==> src/rtl/operand_loader_pkg.sv <==
// Shared parameters and types for the operand loader: SRAM geometry and the
// loader FSM state encoding.
package operand_loader_pkg;

  localparam int ADDR_W        = 9;
  localparam int MEM_WORD_SIZE = 64;
  localparam int LOAD_CNT_W    = ADDR_W + 1;

  typedef enum logic [1:0] {
    IDLE = 2'd0,
    LOAD = 2'd1,
    LAST = 2'd2,
    DONE = 2'd3
  } loader_state_e;

endpackage

==> src/rtl/operand_loader_if.sv <==
// Operand stream (valid/ready) plus the SRAM port-0 write bus driven by the loader.
interface operand_loader_if;
  import operand_loader_pkg::*;

  logic                     in_valid_i;
  logic [MEM_WORD_SIZE-1:0] in_data_i;
  logic                     in_ready_o;
  logic                     write_o;
  logic [ADDR_W-1:0]        w_addr_o;
  logic [MEM_WORD_SIZE-1:0] w_data_o;

  modport slave (
    input  in_valid_i, in_data_i,
    output in_ready_o, write_o, w_addr_o, w_data_o
  );

  modport master (
    output in_valid_i, in_data_i,
    input  in_ready_o, write_o, w_addr_o, w_data_o
  );

endinterface

==> src/rtl/operand_loader.sv <==
// Streams 64-bit operand words into SRAM port 0 over an inclusive address range,
// pulsing done_o one cycle after the final write is presented.
module operand_loader
  import operand_loader_pkg::*;
(
  input  logic                  clk_i,
  input  logic                  rst_i,
  input  logic                  start_i,
  input  logic [ADDR_W-1:0]     load_start_addr,
  input  logic [ADDR_W-1:0]     load_end_addr,
  operand_loader_if.slave       ld,
  output logic                  busy_o,
  output logic                  done_o,
  output logic                  err_o,
  output logic [LOAD_CNT_W-1:0] word_count_o
);

  loader_state_e            state_q, state_d;
  logic [ADDR_W-1:0]        cur_addr_q, cur_addr_d;
  logic [ADDR_W-1:0]        end_addr_q, end_addr_d;
  logic [ADDR_W-1:0]        w_addr_q, w_addr_d;
  logic [MEM_WORD_SIZE-1:0] w_data_q, w_data_d;
  logic                     write_q, write_d;
  logic                     err_q, err_d;
  logic [LOAD_CNT_W-1:0]    cnt_q, cnt_d;

  // State, address counter and registered write port.
  always_ff @(posedge clk_i) begin
    if (rst_i) begin
      state_q    <= IDLE;
      cur_addr_q <= '0;
      end_addr_q <= '0;
      w_addr_q   <= '0;
      w_data_q   <= '0;
      write_q    <= 1'b0;
      err_q      <= 1'b0;
      cnt_q      <= '0;
    end else begin
      state_q    <= state_d;
      cur_addr_q <= cur_addr_d;
      end_addr_q <= end_addr_d;
      w_addr_q   <= w_addr_d;
      w_data_q   <= w_data_d;
      write_q    <= write_d;
      err_q      <= err_d;
      cnt_q      <= cnt_d;
    end
  end

  // Next-state logic; w_addr/w_data hold their value on cycles without a write.
  always_comb begin
    state_d    = state_q;
    cur_addr_d = cur_addr_q;
    end_addr_d = end_addr_q;
    w_addr_d   = w_addr_q;
    w_data_d   = w_data_q;
    write_d    = 1'b0;
    err_d      = err_q;
    cnt_d      = cnt_q;
    case (state_q)
      IDLE: begin
        if (start_i) begin
          if (load_start_addr <= load_end_addr) begin
            state_d    = LOAD;
            cur_addr_d = load_start_addr;
            end_addr_d = load_end_addr;
            cnt_d      = '0;
            err_d      = 1'b0;
          end else begin
            err_d = 1'b1;
          end
        end else begin
          state_d = IDLE;
        end
      end
      LOAD: begin
        if (ld.in_valid_i) begin
          write_d    = 1'b1;
          w_addr_d   = cur_addr_q;
          w_data_d   = ld.in_data_i;
          cur_addr_d = cur_addr_q + ADDR_W'(1);
          cnt_d      = cnt_q + LOAD_CNT_W'(1);
          // Compare before increment so a range ending at 511 never wraps into a match.
          if (cur_addr_q == end_addr_q) begin
            state_d = LAST;
          end else begin
            state_d = LOAD;
          end
        end else begin
          state_d = LOAD;
        end
      end
      LAST:    state_d = DONE;
      DONE:    state_d = IDLE;
      default: state_d = IDLE;
    endcase
  end

  // Status outputs decoded from the state register.
  always_comb begin
    ld.in_ready_o = 1'b0;
    busy_o        = 1'b0;
    done_o        = 1'b0;
    case (state_q)
      IDLE: begin
        busy_o = 1'b0;
      end
      LOAD: begin
        ld.in_ready_o = 1'b1;
        busy_o        = 1'b1;
      end
      LAST: begin
        busy_o = 1'b1;
      end
      DONE: begin
        busy_o = 1'b1;
        done_o = 1'b1;
      end
      default: begin
        busy_o = 1'b0;
      end
    endcase
  end

  assign ld.write_o    = write_q;
  assign ld.w_addr_o   = w_addr_q;
  assign ld.w_data_o   = w_data_q;
  assign err_o         = err_q;
  assign word_count_o  = cnt_q;

endmodule

==> src/flat_wrapper.sv <==
// flat-port wrapper written by rule: the top's interface ports become plain ports
module operand_loader_flat import operand_loader_pkg::*;
  (clk_i, rst_i, start_i, load_start_addr, load_end_addr, busy_o, done_o, err_o, word_count_o, ld_in_valid_i, ld_in_data_i, ld_in_ready_o, ld_write_o, ld_w_addr_o, ld_w_data_o);
  operand_loader_if ld_i ();
  input  logic clk_i;
  input  logic rst_i;
  input  logic start_i;
  input  logic [ADDR_W-1:0] load_start_addr;
  input  logic [ADDR_W-1:0] load_end_addr;
  output logic busy_o;
  output logic done_o;
  output logic err_o;
  output logic [LOAD_CNT_W-1:0] word_count_o;
  input wire logic [$bits(ld_i.in_valid_i)-1:0] ld_in_valid_i;
  input wire logic [$bits(ld_i.in_data_i)-1:0] ld_in_data_i;
  output wire logic [$bits(ld_i.in_ready_o)-1:0] ld_in_ready_o;
  output wire logic [$bits(ld_i.write_o)-1:0] ld_write_o;
  output wire logic [$bits(ld_i.w_addr_o)-1:0] ld_w_addr_o;
  output wire logic [$bits(ld_i.w_data_o)-1:0] ld_w_data_o;
  assign ld_i.in_valid_i = ld_in_valid_i;
  assign ld_i.in_data_i = ld_in_data_i;
  assign ld_in_ready_o = ld_i.in_ready_o;
  assign ld_write_o = ld_i.write_o;
  assign ld_w_addr_o = ld_i.w_addr_o;
  assign ld_w_data_o = ld_i.w_data_o;
  operand_loader u_core (.clk_i(clk_i), .rst_i(rst_i), .start_i(start_i), .load_start_addr(load_start_addr), .load_end_addr(load_end_addr), .ld(ld_i), .busy_o(busy_o), .done_o(done_o), .err_o(err_o), .word_count_o(word_count_o));
endmodule
==> config.mk <==
export PLATFORM = ihp-sg13g2
export DESIGN_NAME = operand_loader_flat
export DESIGN_NICKNAME = d
export VERILOG_FILES = /design/src/rtl/operand_loader_pkg.sv /design/src/rtl/operand_loader_if.sv /design/src/rtl/operand_loader.sv /design/src/flat_wrapper.sv
export SDC_FILE = /design/constraint.sdc
export NUM_CORES = 1
export LEC_CHECK = 0
export BUFFER_PORTS_ARGS = -buffer_cell sg13g2_buf_2
export CAP_MARGIN = 20
export CORE_AREA = 20 20 168 171
export DETAILED_ROUTE_END_ITERATION = 8
export DIE_AREA = 0 0 188 191
export PLACE_DENSITY = 0.73
export SETUP_SLACK_MARGIN = 0.02
export SLEW_MARGIN = 5
export SYNTH_ARGS = -nofsm -noshare
export SYNTH_HDL_FRONTEND = slang
export SYNTH_SLANG_ARGS = --single-unit
==> constraint.sdc <==
create_clock -name clk_i -period 1.2 [get_ports clk_i]
set_input_delay 0.12 -clock clk_i [delete_from_list [all_inputs] [get_ports clk_i]]
set_output_delay 0.12 -clock clk_i [all_outputs]
set_load 0.005 [all_outputs]
==> key figures, run 1 <==
Layout
  – Area grow syn2layout: 50.5%
  – Final core utilization: 67.0%
  – Layout filler cell count: 1,041
  – Post-route cell area: 0.0146 mm2
  – # diodes: 0
  – Share of cells above drive strength 1: 23.9%
  – Commonest non-fill, non-tap cell in the layout: buf_2
  – Final layout net count: 1,114
  – Commonest non-fill, non-tap cells in the layout: buf_2 (188), nand2_1 (172), tiehi (105)

Placement
  – Dpl hpwl: 18.2 mm
  – RePlAce Congestion: 0.591
  – Pre-CTS setup slack: -0.154 ns
  – Total placed instance area: 0.0125 mm2
  – Number of port buffers: 173

Setup path
  – Worst EP arrival: 1.38 ns
  – CP required: 1.35 ns
  – Crit-path cells: nand2b_2 -> a221oi_1 -> buf_2 -> nand2_2 -> a221oi_1 -> or2_2 -> buf_8 -> a221oi_1
  – Setup crit start kind: flip-flop
  – Critical path class: flip-flop to flip-flop
  – CP Capture Type: flip-flop
  – Slowest stage delay, CP: 0.20 ns
  – R2R cell count: 8
  – Worst path most repeated cell: a221oi_1
  – Worst-path maximum fanout: 7
  – Slowest cell on crit path: dfrbpq_2

Clock tree
  – Clock-pin slew on the worst setup and hold paths: 0.03 ns
  – CTS buffer count: 17
  – Worst skew pair latency: 0.29 ns
  – Root buffer cell: buf_8
  – CTS Buffer Depth: 2
  – Clock sink total: 105
  – TritonCTS clock tree: built
  – H-tree depth: 4

Detailed routing
  – Total wire length: 24.4 mm
  – Iter 0 DRT Violations: 215
  – Avg Vias per Cell: 5.10
  – Pre-antenna DRT Iters: 4
  – DRC: 0
  – Post-DR wirelength/cell: 23.4 um
  – Vias: 5,305
  – DRT antenna net count: 0

Power
  – Sequential share of power: 53.5%
  – Sw Ratio: 18.0%
  – Logic pwr share: 13.4%
  – Clk network pwr share: 33.1%
  – P_int: 7.74 mW
  – P_leak: 563 nW
  – Switching power: 1.71 mW
  – Maximum vdd drop: 13,500 uV
  – Power per cell area: 647 mW/mm2

Run status
  – Failing checks: max-fanout violations, negative setup slack
  – Status: complete, but fails checks

Floorplan
  – IO Pins: 174
  – Core area: 0.0218 mm2
  – Die area: 0.0359 mm2
  – Die height: 191 um
  – Num tapcells: 0
  – Initial Util: 44.5%
  – Rows: 39
  – Die X: 188 um

STA
  – Final Hold Viols: 0
  – F_max: 0.815 GHz
  – Tmin final: 1.23 ns
  – Slew margin rel.: 91.7%
  – PnR worst setup slack: -0.0270 ns
  – Final worst-path cycle share: 102%
  – Worst-margin pin slew: 0.207 ns
  – RSZ-0062 raised after global routing: true
  – Max-fanout violation count: 1
  – Number of max-slew violations in the final report: 0
  – Final clock skew: 0.00390 ns
  – Final Setup Violations: 11

GRT
  – Congestion Overflow GR: 0
  – Vias in the first global route: 5,443
  – All-Layer GR Usage: 9.06%
  – Largest net degree at the start of global routing: 17
  – First-pass GRT wire length: 37.1 mm
  – Initial antenna violation count: 0

Logic synthesis
  – Top cell type's share of synthesized area: 53.0%
  – Yosys cell types: 33
  – Synth Warn #: 1
  – Cell taking the most area after synthesis: dfrbpq_1
  – Gate Count Post-Synth: 613
  – Seq/Total Area, Yosys: 53.0%
  – #FFs+latches synth: 105
  – Synthesized cell area: 0.00970 mm2
  – Syn Area/Cell: 15.8 um2
  – Area contributors post-synth: dfrbpq_1 (53%), nand2_1 (13%), a21oi_1 (8.4%)

Hold path
  – Hold path depth: 3
  – Hold WC Path Type: primary input to flip-flop

Job
  – MaxCap Viol Count: 0
[cell type report]
class / count / area, um2 / area share, %
sequential: 105 / 5150 / 35.2
multi-input combinational: 433 / 3990 / 27.3
timing repair buffer: 346 / 3740 / 25.6
clock buffer: 25 / 807 / 5.53
tie: 105 / 762 / 5.22
inverter: 20 / 114 / 0.783
clock inverter: 7 / 38.1 / 0.261
[timing repair]
item | in CTS | in global routing
hold buffers | 56 | 2
pin swaps | 3 | 7
gates resized for setup | 21 | 22
setup buffers | 10 | 6
endpoints found under the hold margin | 56 | 2
setup endpoints to repair | 82 | 91
[power by group through the flow]
stage               sequential [mW]  clock [mW]  combinational (mW)
finish                         5.06        3.13                1.26
global route                   5.07        3.32                1.38
CTS                            5.06        3.18                1.21
detailed placement             5.10           0                1.02
global placement               5.10           0                1.01
floorplan                      5.08           0               0.595
[sequential cells by signal, summed over array words and instances, names as in the netlist]
register / cells
u_core.end_addr_q: 9
u_core.word_count_o: 10
u_core.ld.write_o: 1
u_core.ld.w_data_o: 64
u_core.cur_addr_q: 9
u_core.err_o: 1
u_core.state_q: 2
u_core.ld.w_addr_o: 9
[per-layer routing]
metal	track usage [%]	share of wire [%]	up-vias	wire length, um
Metal5	0	0	-	0
Metal1	-	-	2877	-
Metal4	0.454	2.6	0	643
Metal3	13.6	42	83	10200
Metal2	23.5	56	2345	13600
[worst max-delay path: cells and delay by family (launching register included)]
| kind | cells | cell delay (ns) |
|---|---|---|
| DFF | 1 | 0.20 |
| buffers and inverters | 2 | 0.22 |
| AOI/OAI and AO/OA | 3 | 0.34 |
| and+or+nand+nor | 3 | 0.34 |
[worst paths after layout]
kind / start / to / slack [ns]
max reg2reg: u_core.state_q[0] / u_core.word_count_o[7] / -0.03
max: u_core.state_q[0] / u_core.word_count_o[7] / -0.03
min reg2reg: u_core.ld.w_data_o[41] / u_core.ld.w_data_o[41] / 0.29
min: ld_in_data_i[6] / u_core.ld.w_data_o[6] / 0.02
[cells by family after synthesis]
group	share of synthesized area (%)
other	0.0748
AOI/OAI and AO/OA	14.6
and+or+nand+nor	22.8
buffers and inverters	6.34
xor gates and xnor gates	1.50
muxes	1.68
DFF	53.0
[Yosys cell counts]
cell type and number:
inv_1 20, or2_2 1, nor3_1 5, a221oi_1 18, tiehi 1, nand3_1 8
xor2_1 8, nand2_2 1, nand2b_2 1, buf_8 2, nor2_1 21, xnor2_1 2
nor2b_1 20, o21ai_1 13, buf_16 1, a22oi_1 6, buf_2 16, or2_1 7
buf_1 33, nand3b_1 2, buf_4 2, a21oi_1 90, nand2b_1 9, mux2_1 9
and2_1 5, or3_1 2, nand2_1 176, a21o_1 12, and3_1 7, and4_1 2
nand4_1 5, nor4_1 3, dfrbpq_1 105
[through the flow]
step,power [mW],hold slack (ns),cells,setup TNS [ns]
global route,9.76,-0.00148,1041,-1.11
finish,9.45,0.0158,1041,-0.151
detailed placement,6.12,0.288,940,-3.29
floorplan,5.67,0.226,717,-0.249
global placement,6.10,0.284,939,-0.156
CTS,9.44,0.00136,1037,-0.00269
Power figures use the tool's default switching activity.
==> inputs of run 2 (changes only) <==
--- a/config.mk
+++ b/config.mk
@@ -5,6 +5,7 @@
 export SDC_FILE = /design/constraint.sdc
 export NUM_CORES = 1
 export LEC_CHECK = 0
+export ABC_CLOCK_PERIOD_IN_PS = 1200
 export BUFFER_PORTS_ARGS = -buffer_cell sg13g2_buf_2
 export CAP_MARGIN = 20
 export CORE_AREA = 20 20 168 171
==> constraint.sdc (replaced) <==
create_clock -name clk_i -period 1.2 [get_ports clk_i]
set_input_delay 0.12 -clock clk_i [delete_from_list [all_inputs] [get_ports clk_i]]
set_output_delay 0.12 -clock clk_i [all_outputs]
set_load 0.1 [all_outputs]
==> run 2 against run 1 <==
The flow still finishes with violations (max-fanout violations, negative setup slack); clock power is essentially flat; sequential share of layout area up 0.097 points; die area is the same; critical endpoint is now u_core.cur_addr_q[3]; non-clock buffer count fell by 4; total power increased by 4.1%; clock skew grew 0.0070 ns; worst hold slack improved by 0.083 ns; wire length is 0.74% higher.
==> key figures, run 2 (synthesis gave the netlist of run 1 again) <==
Power
  – Clk network pwr share: 31.6% (was 33.1%)
  – Switching power: 2.10 mW (was 1.71 mW)
  – Logic pwr share: 17.1% (was 13.4%)
  – Power per cell area: 674 mW/mm2 (was 647 mW/mm2)
  – Sequential share of power: 51.4% (was 53.5%)
  – P_int: 7.74 mW (about the same)
  – Sw Ratio: 21.3% (was 18.0%)
  – P_leak: 552 nW (was 563 nW)
  – Maximum vdd drop: 22,600 uV (was 13,500 uV)
  – Tot Pwr: 9.83 mW (was 9.45 mW)

Layout
  – Reg area: 0.00515 mm2 (about the same)
  – Share of cells above drive strength 1: 24.3% (was 23.9%)
  – Commonest non-fill, non-tap cell in the layout: buf_2 (unchanged)
  – # diodes: 0 (unchanged)
  – Layout filler cell count: 1,111 (was 1,041)
  – Multi-input gate area: 0.00397 mm2 (was 0.00399 mm2)
  – Area grow syn2layout: 50.4% (was 50.5%)
  – Final layout net count: 1,110 (was 1,114)
  – Commonest non-fill, non-tap cells in the layout: buf_2 (193), nand2_1 (175), tiehi (105) (was buf_2 (188), nand2_1 (172), tiehi (105))
  – Largest register FFs: 64 (unchanged)

Clock tree
  – Clock-pin slew on the worst setup and hold paths: 0.03 ns (about the same)
  – H-tree depth: 4 (unchanged)
  – Root buffer cell: buf_8 (unchanged)
  – CTS buffer count: 17 (unchanged)
  – TritonCTS clock tree: built (unchanged)
  – CTS Buffer Depth: 2 (unchanged)
  – Clock sink total: 105 (unchanged)
  – Worst skew pair latency: 0.30 ns (was 0.29 ns)

STA
  – Final clock skew: 0.0109 ns (was 0.00390 ns)
  – PnR worst setup slack: -0.00308 ns (was -0.0270 ns)
  – Final Hold Viols: 0 (unchanged)
  – Max-fanout violation count: 1 (unchanged)
  – Final worst-path cycle share: 100% (was 102%)
  – Tmin final: 1.20 ns (was 1.23 ns)
  – Number of max-slew violations in the final report: 0 (unchanged)
  – Final Setup Violations: 2 (was 11)
  – Slew margin rel.: 90.8% (was 91.7%)
  – RSZ-0062 raised after global routing: true (unchanged)
  – F_max: 0.831 GHz (was 0.815 GHz)
  – Worst-margin pin slew: 0.231 ns (was 0.207 ns)

GRT
  – All-Layer GR Usage: 8.97% (was 9.06%)
  – Congestion Overflow GR: 0 (unchanged)
  – Largest net degree at the start of global routing: 17 (unchanged)
  – Initial antenna violation count: 0 (unchanged)
  – First-pass GRT wire length: 36.7 mm (was 37.1 mm)
  – Vias in the first global route: 5,352 (was 5,443)

Floorplan
  – Initial Util: 44.5% (unchanged)
  – Num tapcells: 0 (unchanged)
  – Die X: 188 um (unchanged)
  – IO Pins: 174 (unchanged)
  – Rows: 39 (unchanged)
  – Core area: 0.0218 mm2 (unchanged)
  – Die height: 191 um (unchanged)
  – Die area: 0.0359 mm2 (unchanged)

Detailed routing
  – Metal3 wire len: 9.97 mm (was 10.2 mm)
  – DR WL Metal4: 836 um (was 643 um)
  – Pre-antenna DRT Iters: 4 (unchanged)
  – WL Metal2: 13.8 mm (was 13.6 mm)
  – Post-DR wirelength/cell: 23.7 um (was 23.4 um)
  – DRT antenna net count: 0 (unchanged)
  – Vias: 5,395 (was 5,305)
  – Avg Vias per Cell: 5.20 (was 5.10)
  – DRC: 0 (unchanged)
  – Iter 0 DRT Violations: 251 (was 215)
  – Total wire length: 24.6 mm (was 24.4 mm)

Setup path
  – Crit path buffers/inverters: 2 (unchanged)
  – CP Capture Type: flip-flop (unchanged)
  – Worst path most repeated cell: a221oi_1 (unchanged)
  – Worst EP arrival: 1.37 ns (was 1.38 ns)
  – Reg2reg end: u_core.cur_addr_q[3] (was u_core.word_count_o[7])
  – FF-to-FF setup slack: -0.003 ns (was -0.03 ns)
  – Critical path class: flip-flop to flip-flop (unchanged)
  – R2R cell count: 8 (unchanged)
  – CP required: 1.37 ns (was 1.35 ns)
  – Setup crit start kind: flip-flop (unchanged)
  – Worst path top cell family by delay: compound AO/OA/AOI/OAI gates (was simple AND/OR/NAND/NOR gates)
  – Crit. Startpoint: u_core.state_q[0] (unchanged)
  – Crit-path cells: nand2b_2 -> a221oi_1 -> buf_2 -> nand2_2 -> a221oi_1 -> or2_2 -> buf_8 -> a21o_1 (was nand2b_2 -> a221oi_1 -> buf_2 -> nand2_2 -> a221oi_1 -> or2_2 -> buf_8 -> a221oi_1)
  – Slowest stage delay, CP: 0.19 ns (was 0.20 ns)
  – Worst R2R Start: u_core.state_q[0] (unchanged)
  – Slowest cell on crit path: dfrbpq_2 (unchanged)
  – Worst path depth: 8 (unchanged)
  – Critical Path End: u_core.cur_addr_q[3] (was u_core.word_count_o[7])
  – Worst-path maximum fanout: 8 (was 7)

Job
  – MaxCap Viol Count: 0 (unchanged)

Run status
  – Failing checks: max-fanout violations, negative setup slack (unchanged)
  – Status: complete, but fails checks (unchanged)

Hold path
  – Hold WC Path Type: primary input to flip-flop (unchanged)

Placement
  – Dpl hpwl: 18.4 mm (was 18.2 mm)
  – Pre-CTS setup slack: -0.0603 ns (was -0.154 ns)
  – RePlAce Congestion: 0.598 (was 0.591)
  – Number of port buffers: 173 (unchanged)
==> run 2: cell types whose count changed in the layout (fill, tap and decap cells not counted), sizes merged <==
cell / change
buf: -10
dlygate4sd3: +6
==> run 2: area by class of cell <==
cell class	count	area share, %
Sequential cell	105	35.3
Multi-Input combinational cell	433	27.2
Timing Repair Buffer	342	25.7
Clock buffer	25	5.54
Tie cell	105	5.23
Inverter	20	0.759
Clock inverter	7	0.261
==> run 2: what timing repair did <==
item,CTS,global route
endpoints found under the hold margin,53,11
hold buffers,53,11
pin swaps,3,8
gates resized for setup,9,14
setup buffers,4,5
endpoints found under the setup margin,26,104
gates cloned,0,0
==> run 2: power groups by stage <==
| stage | clock, mW | sequential (mW) | combinational [mW] |
|---|---|---|---|
| floorplan | 0 | 5.46 | 0.638 |
| global placement | 0 | 5.09 | 1.48 |
| detailed placement | 0 | 5.10 | 1.49 |
| CTS | 3.17 | 5.05 | 1.62 |
| global route | 3.31 | 5.07 | 1.78 |
| finish | 3.10 | 5.05 | 1.68 |
==> run 2: worst min-delay path by stage <==
stage	from	to	slack, ns	cells after the start
after CTS	ld_in_data_i[24]	u_core.ld.w_data_o[24]	0.001	3
after floorplan	ld_in_data_i[0]	u_core.ld.w_data_o[0]	0.23	2
final	load_end_addr[0]	u_core.end_addr_q[0]	0.1	4
after global placement	u_core.ld.w_data_o[58]	u_core.ld.w_data_o[58]	0.28	2
after global routing	rst_i	u_core.cur_addr_q[8]	0.08	3
after detailed placement	u_core.ld.w_addr_o[2]	u_core.ld.w_addr_o[2]	0.29	2
==> run 2: routing by layer <==
metal | share of wire [%] | vias to the layer above | track usage [%]
Metal5 | 0 | - | 0
Metal4 | 3.4 | 0 | 0
Metal3 | 41 | 120 | 12.9
Metal2 | 56 | 2423 | 24.4
Metal1 | - | 2852 | -
==> run 2: through the flow <==
stage | instance area, um2 | hold slack (ns) | util [%] | cells | TNS, ns
after CTS | 14300 | 0.00140 | 65.8 | 1024 | 0
after global placement | 12600 | 0.285 | 57.7 | 935 | -0.239
after global routing | 14600 | 0.0775 | 66.9 | 1037 | -1.79
final | 14600 | 0.0987 | 66.9 | 1037 | -0.00499
after detailed placement | 12600 | 0.288 | 57.7 | 935 | -0.821
after floorplan | 10500 | 0.226 | - | 717 | -0.545
==> run 2: tightest hold or removal path, delay by kind of cell <==
family | cells | cell delay, ns
muxes | 1 | 0.10
buffers and inverters | 2 | 0.10
and+or+nand+nor | 1 | 0.04
==> inputs of run 3 (changes only) <==
--- a/config.mk
+++ b/config.mk
@@ -8,11 +8,12 @@
 export ABC_CLOCK_PERIOD_IN_PS = 1200
 export BUFFER_PORTS_ARGS = -buffer_cell sg13g2_buf_2
 export CAP_MARGIN = 20
-export CORE_AREA = 20 20 168 171
+export CORE_AREA = 20 20 175 178
 export DETAILED_ROUTE_END_ITERATION = 8
-export DIE_AREA = 0 0 188 191
-export PLACE_DENSITY = 0.73
+export DIE_AREA = 0 0 195 198
+export PLACE_DENSITY = 0.67
 export SETUP_SLACK_MARGIN = 0.02
+export SKIP_LAST_GASP = 1
 export SLEW_MARGIN = 5
 export SYNTH_ARGS = -nofsm -noshare
 export SYNTH_HDL_FRONTEND = slang
==> run 3 against run 2 <==
The flow still finishes with violations (max-fanout violations, negative setup slack); wire length is 3.0% lower; first-iteration DRC count shrank 14%; non-clock buffer count is 12 higher; core utilization down 5.8 points; die area is 7.5% higher; cell area rose by 0.31%; maximum frequency is 5.0% lower; sequential power about the same; total power increased by 0.36%; global-route usage down 0.71 points; worst hold slack got worse by 0.085 ns; flip-flop and latch count is the same; largest cell class unchanged.
==> key figures, run 3 (synthesis gave the netlist of run 1 again) <==
Hold path
  – Hold WC Path Type: primary input to flip-flop (unchanged)
  – Hold Path Sink: u_core.ld.w_data_o[3] (was u_core.end_addr_q[0])
  – Hold path depth: 3 (was 4)
  – Hold Path Origin: ld_in_data_i[3] (was load_end_addr[0])

Setup path
  – CP required: 1.38 ns (was 1.37 ns)
  – R2R cell count: 8 (unchanged)
  – Slowest stage delay, CP: 0.21 ns (was 0.19 ns)
  – CP Capture Type: flip-flop (unchanged)
  – Setup crit start kind: flip-flop (unchanged)
  – Worst R2R Start: u_core.state_q[0] (unchanged)
  – Worst EP arrival: 1.45 ns (was 1.37 ns)
  – Worst-path maximum fanout: 6 (was 8)
  – Slowest cell on crit path: a221oi_1 (was dfrbpq_2)
  – Crit. Startpoint: u_core.state_q[0] (unchanged)
  – Crit-path cells: nand2b_2 -> a221oi_1 -> buf_1 -> a21o_1 -> buf_8 -> buf_8 -> a221oi_1 -> a21o_1 (was nand2b_2 -> a221oi_1 -> buf_2 -> nand2_2 -> a221oi_1 -> or2_2 -> buf_8 -> a21o_1)
  – Critical path class: flip-flop to flip-flop (unchanged)
  – FF-to-FF setup slack: -0.07 ns (was -0.003 ns)
  – Reg2reg end: u_core.cur_addr_q[7] (was u_core.cur_addr_q[3])

Floorplan
  – IO Pins: 174 (unchanged)
  – Initial Util: 40.5% (was 44.5%)
  – Die X: 195 um (was 188 um)
  – Rows: 41 (was 39)
  – Die height: 198 um (was 191 um)
  – Num tapcells: 0 (unchanged)
  – Die area: 0.0386 mm2 (was 0.0359 mm2)
  – Core area: 0.0240 mm2 (was 0.0218 mm2)

GRT
  – Congestion Overflow GR: 0 (unchanged)
  – Largest net degree at the start of global routing: 17 (unchanged)
  – All-Layer GR Usage: 8.26% (was 8.97%)
  – Initial antenna violation count: 0 (unchanged)
  – Vias in the first global route: 5,416 (was 5,352)
  – First-pass GRT wire length: 36.8 mm (was 36.7 mm)

Run status
  – Status: complete, but fails checks (unchanged)
  – Failing checks: max-fanout violations, negative setup slack (unchanged)

STA
  – Worst-margin pin slew: 0.252 ns (was 0.231 ns)
  – Hold WS: 0.0136 ns (was 0.0987 ns)
  – Final Hold Viols: 0 (unchanged)
  – PnR worst setup slack: -0.0668 ns (was -0.00308 ns)
  – F_max: 0.789 GHz (was 0.831 GHz)
  – Tmin final: 1.27 ns (was 1.20 ns)
  – RSZ-0062 raised after global routing: true (unchanged)
  – Final clock skew: 0.00357 ns (was 0.0109 ns)
  – Slew margin rel.: 89.9% (was 90.8%)
  – Final Setup Violations: 18 (was 2)
  – Number of max-slew violations in the final report: 0 (unchanged)
  – Max-fanout violation count: 1 (unchanged)
  – Final worst-path cycle share: 106% (was 100%)

Placement
  – RePlAce Congestion: 0.574 (was 0.598)
  – Number of port buffers: 173 (unchanged)
  – Dpl hpwl: 18.4 mm (about the same)
  – DP Cell Count: 951 (was 935)
  – Total placed instance area: 0.0126 mm2 (about the same)
  – Pre-CTS setup slack: -0.0930 ns (was -0.0603 ns)

Layout
  – Commonest non-fill, non-tap cells in the layout: buf_2 (192), nand2_1 (175), tiehi (105) (was buf_2 (193), nand2_1 (175), tiehi (105))
  – Commonest non-fill, non-tap cell in the layout: buf_2 (unchanged)
  – Layout filler cell count: 1,286 (was 1,111)
  – # diodes: 0 (unchanged)
  – Final Non-Filler Cells: 1,049 (was 1,037)
  – Area grow syn2layout: 50.8% (was 50.4%)
  – Post-route cell area: 0.0146 mm2 (about the same)
  – Largest register FFs: 64 (unchanged)
  – Share of cells above drive strength 1: 23.7% (was 24.3%)
  – Final layout net count: 1,122 (was 1,110)

Clock tree
  – Worst skew pair latency: 0.29 ns (was 0.30 ns)
  – TritonCTS clock tree: built (unchanged)
  – Clock-pin slew on the worst setup and hold paths: 0.03 ns (about the same)
  – CTS buffer count: 17 (unchanged)
  – Clock sink total: 105 (unchanged)
  – Root buffer cell: buf_8 (unchanged)
  – CTS Buffer Depth: 2 (unchanged)
  – H-tree depth: 4 (unchanged)

Detailed routing
  – Post-DR wirelength/cell: 22.7 um (was 23.7 um)
  – DRT antenna net count: 0 (unchanged)
  – Vias: 5,333 (was 5,395)
  – Pre-antenna DRT Iters: 4 (unchanged)
  – Iter 0 DRT Violations: 215 (was 251)
  – DRC: 0 (unchanged)
  – Total wire length: 23.8 mm (was 24.6 mm)
  – Avg Vias per Cell: 5.08 (was 5.20)

Job
  – MaxCap Viol Count: 0 (unchanged)

Power
  – Maximum vdd drop: 9450 uV (was 22,600 uV)
  – Tot Pwr: 9.87 mW (was 9.83 mW)
  – Power per cell area: 675 mW/mm2 (was 674 mW/mm2)
  – P_leak: 683 nW (was 552 nW)
[run 3: cell types whose count changed in the layout (fill, tap and decap cells not counted), sizes merged]
| cell | change |
|---|---|
| dlygate4sd3 | -3 |
| buf | +15 |
[run 3: metal layers]
metal	vias up	GRT usage (%)	wire, um
Metal5	-	0	0
Metal4	0	0	328
Metal3	65	12.4	10000
Metal2	2384	21.8	13500
Metal1	2884	-	-
[run 3: through the flow]
| stage | utilization (%) | setup TNS (ns) |
|---|---|---|
| finish | 61.1 | -0.701 |
| detailed placement | 52.7 | -1.06 |
| global placement | 52.7 | -0.490 |
| floorplan | - | -0.545 |
| CTS | 60.6 | -0.289 |
| global route | 61.1 | -1.87 |
[run 3: layout make-up]
cell class / count / area (um2) / area share, %
Timing Repair Buffer: 354 / 3780 / 25.8
Inverter: 20 / 111 / 0.757
Tie cell: 105 / 762 / 5.21
Clock inverter: 7 / 38.1 / 0.260
Multi-Input combinational cell: 433 / 3980 / 27.2
Sequential cell: 105 / 5150 / 35.2
Clock buffer: 25 / 807 / 5.52
[run 3: power breakdown]
| group | internal [mW] | switching (mW) |
|---|---|---|
| Sequential | 4.98 | 0.0652 |
| Clock | 2.09 | 1.05 |
| Combinational | 0.677 | 1.01 |
| Total | 7.75 | 2.12 |
[run 3: worst max-delay path by stage]
| stage | to | slack [ns] | cells past startpoint |
|---|---|---|---|
| 3_5_place_dp | u_core.word_count_o[4] | -0.09 | 8 |
| 5_1_grt | u_core.cur_addr_q[7] | -0.14 | 8 |
| 3_3_place_gp | u_core.word_count_o[4] | -0.06 | 8 |
| 4_1_cts | u_core.cur_addr_q[7] | -0.03 | 8 |
| 2_1_floorplan | u_core.word_count_o[9] | -0.15 | 8 |
| 6_report | u_core.cur_addr_q[7] | -0.07 | 8 |
[run 3: timing repair]
item,in CTS,in global routing
resized for setup,7,17
endpoints found under the setup margin,19,87
pin swaps,4,4
hold buffers,61,0
setup buffers,3,4
endpoints found under the hold margin,61,0
[run 3: worst max-delay path, delay by kind of cell, from the launching register on]
| kind | cells | cell delay, ns |
|---|---|---|
| flops | 1 | 0.19 |
| compound gates | 4 | 0.56 |
| simple gates | 1 | 0.11 |
| buf+inv | 3 | 0.31 |
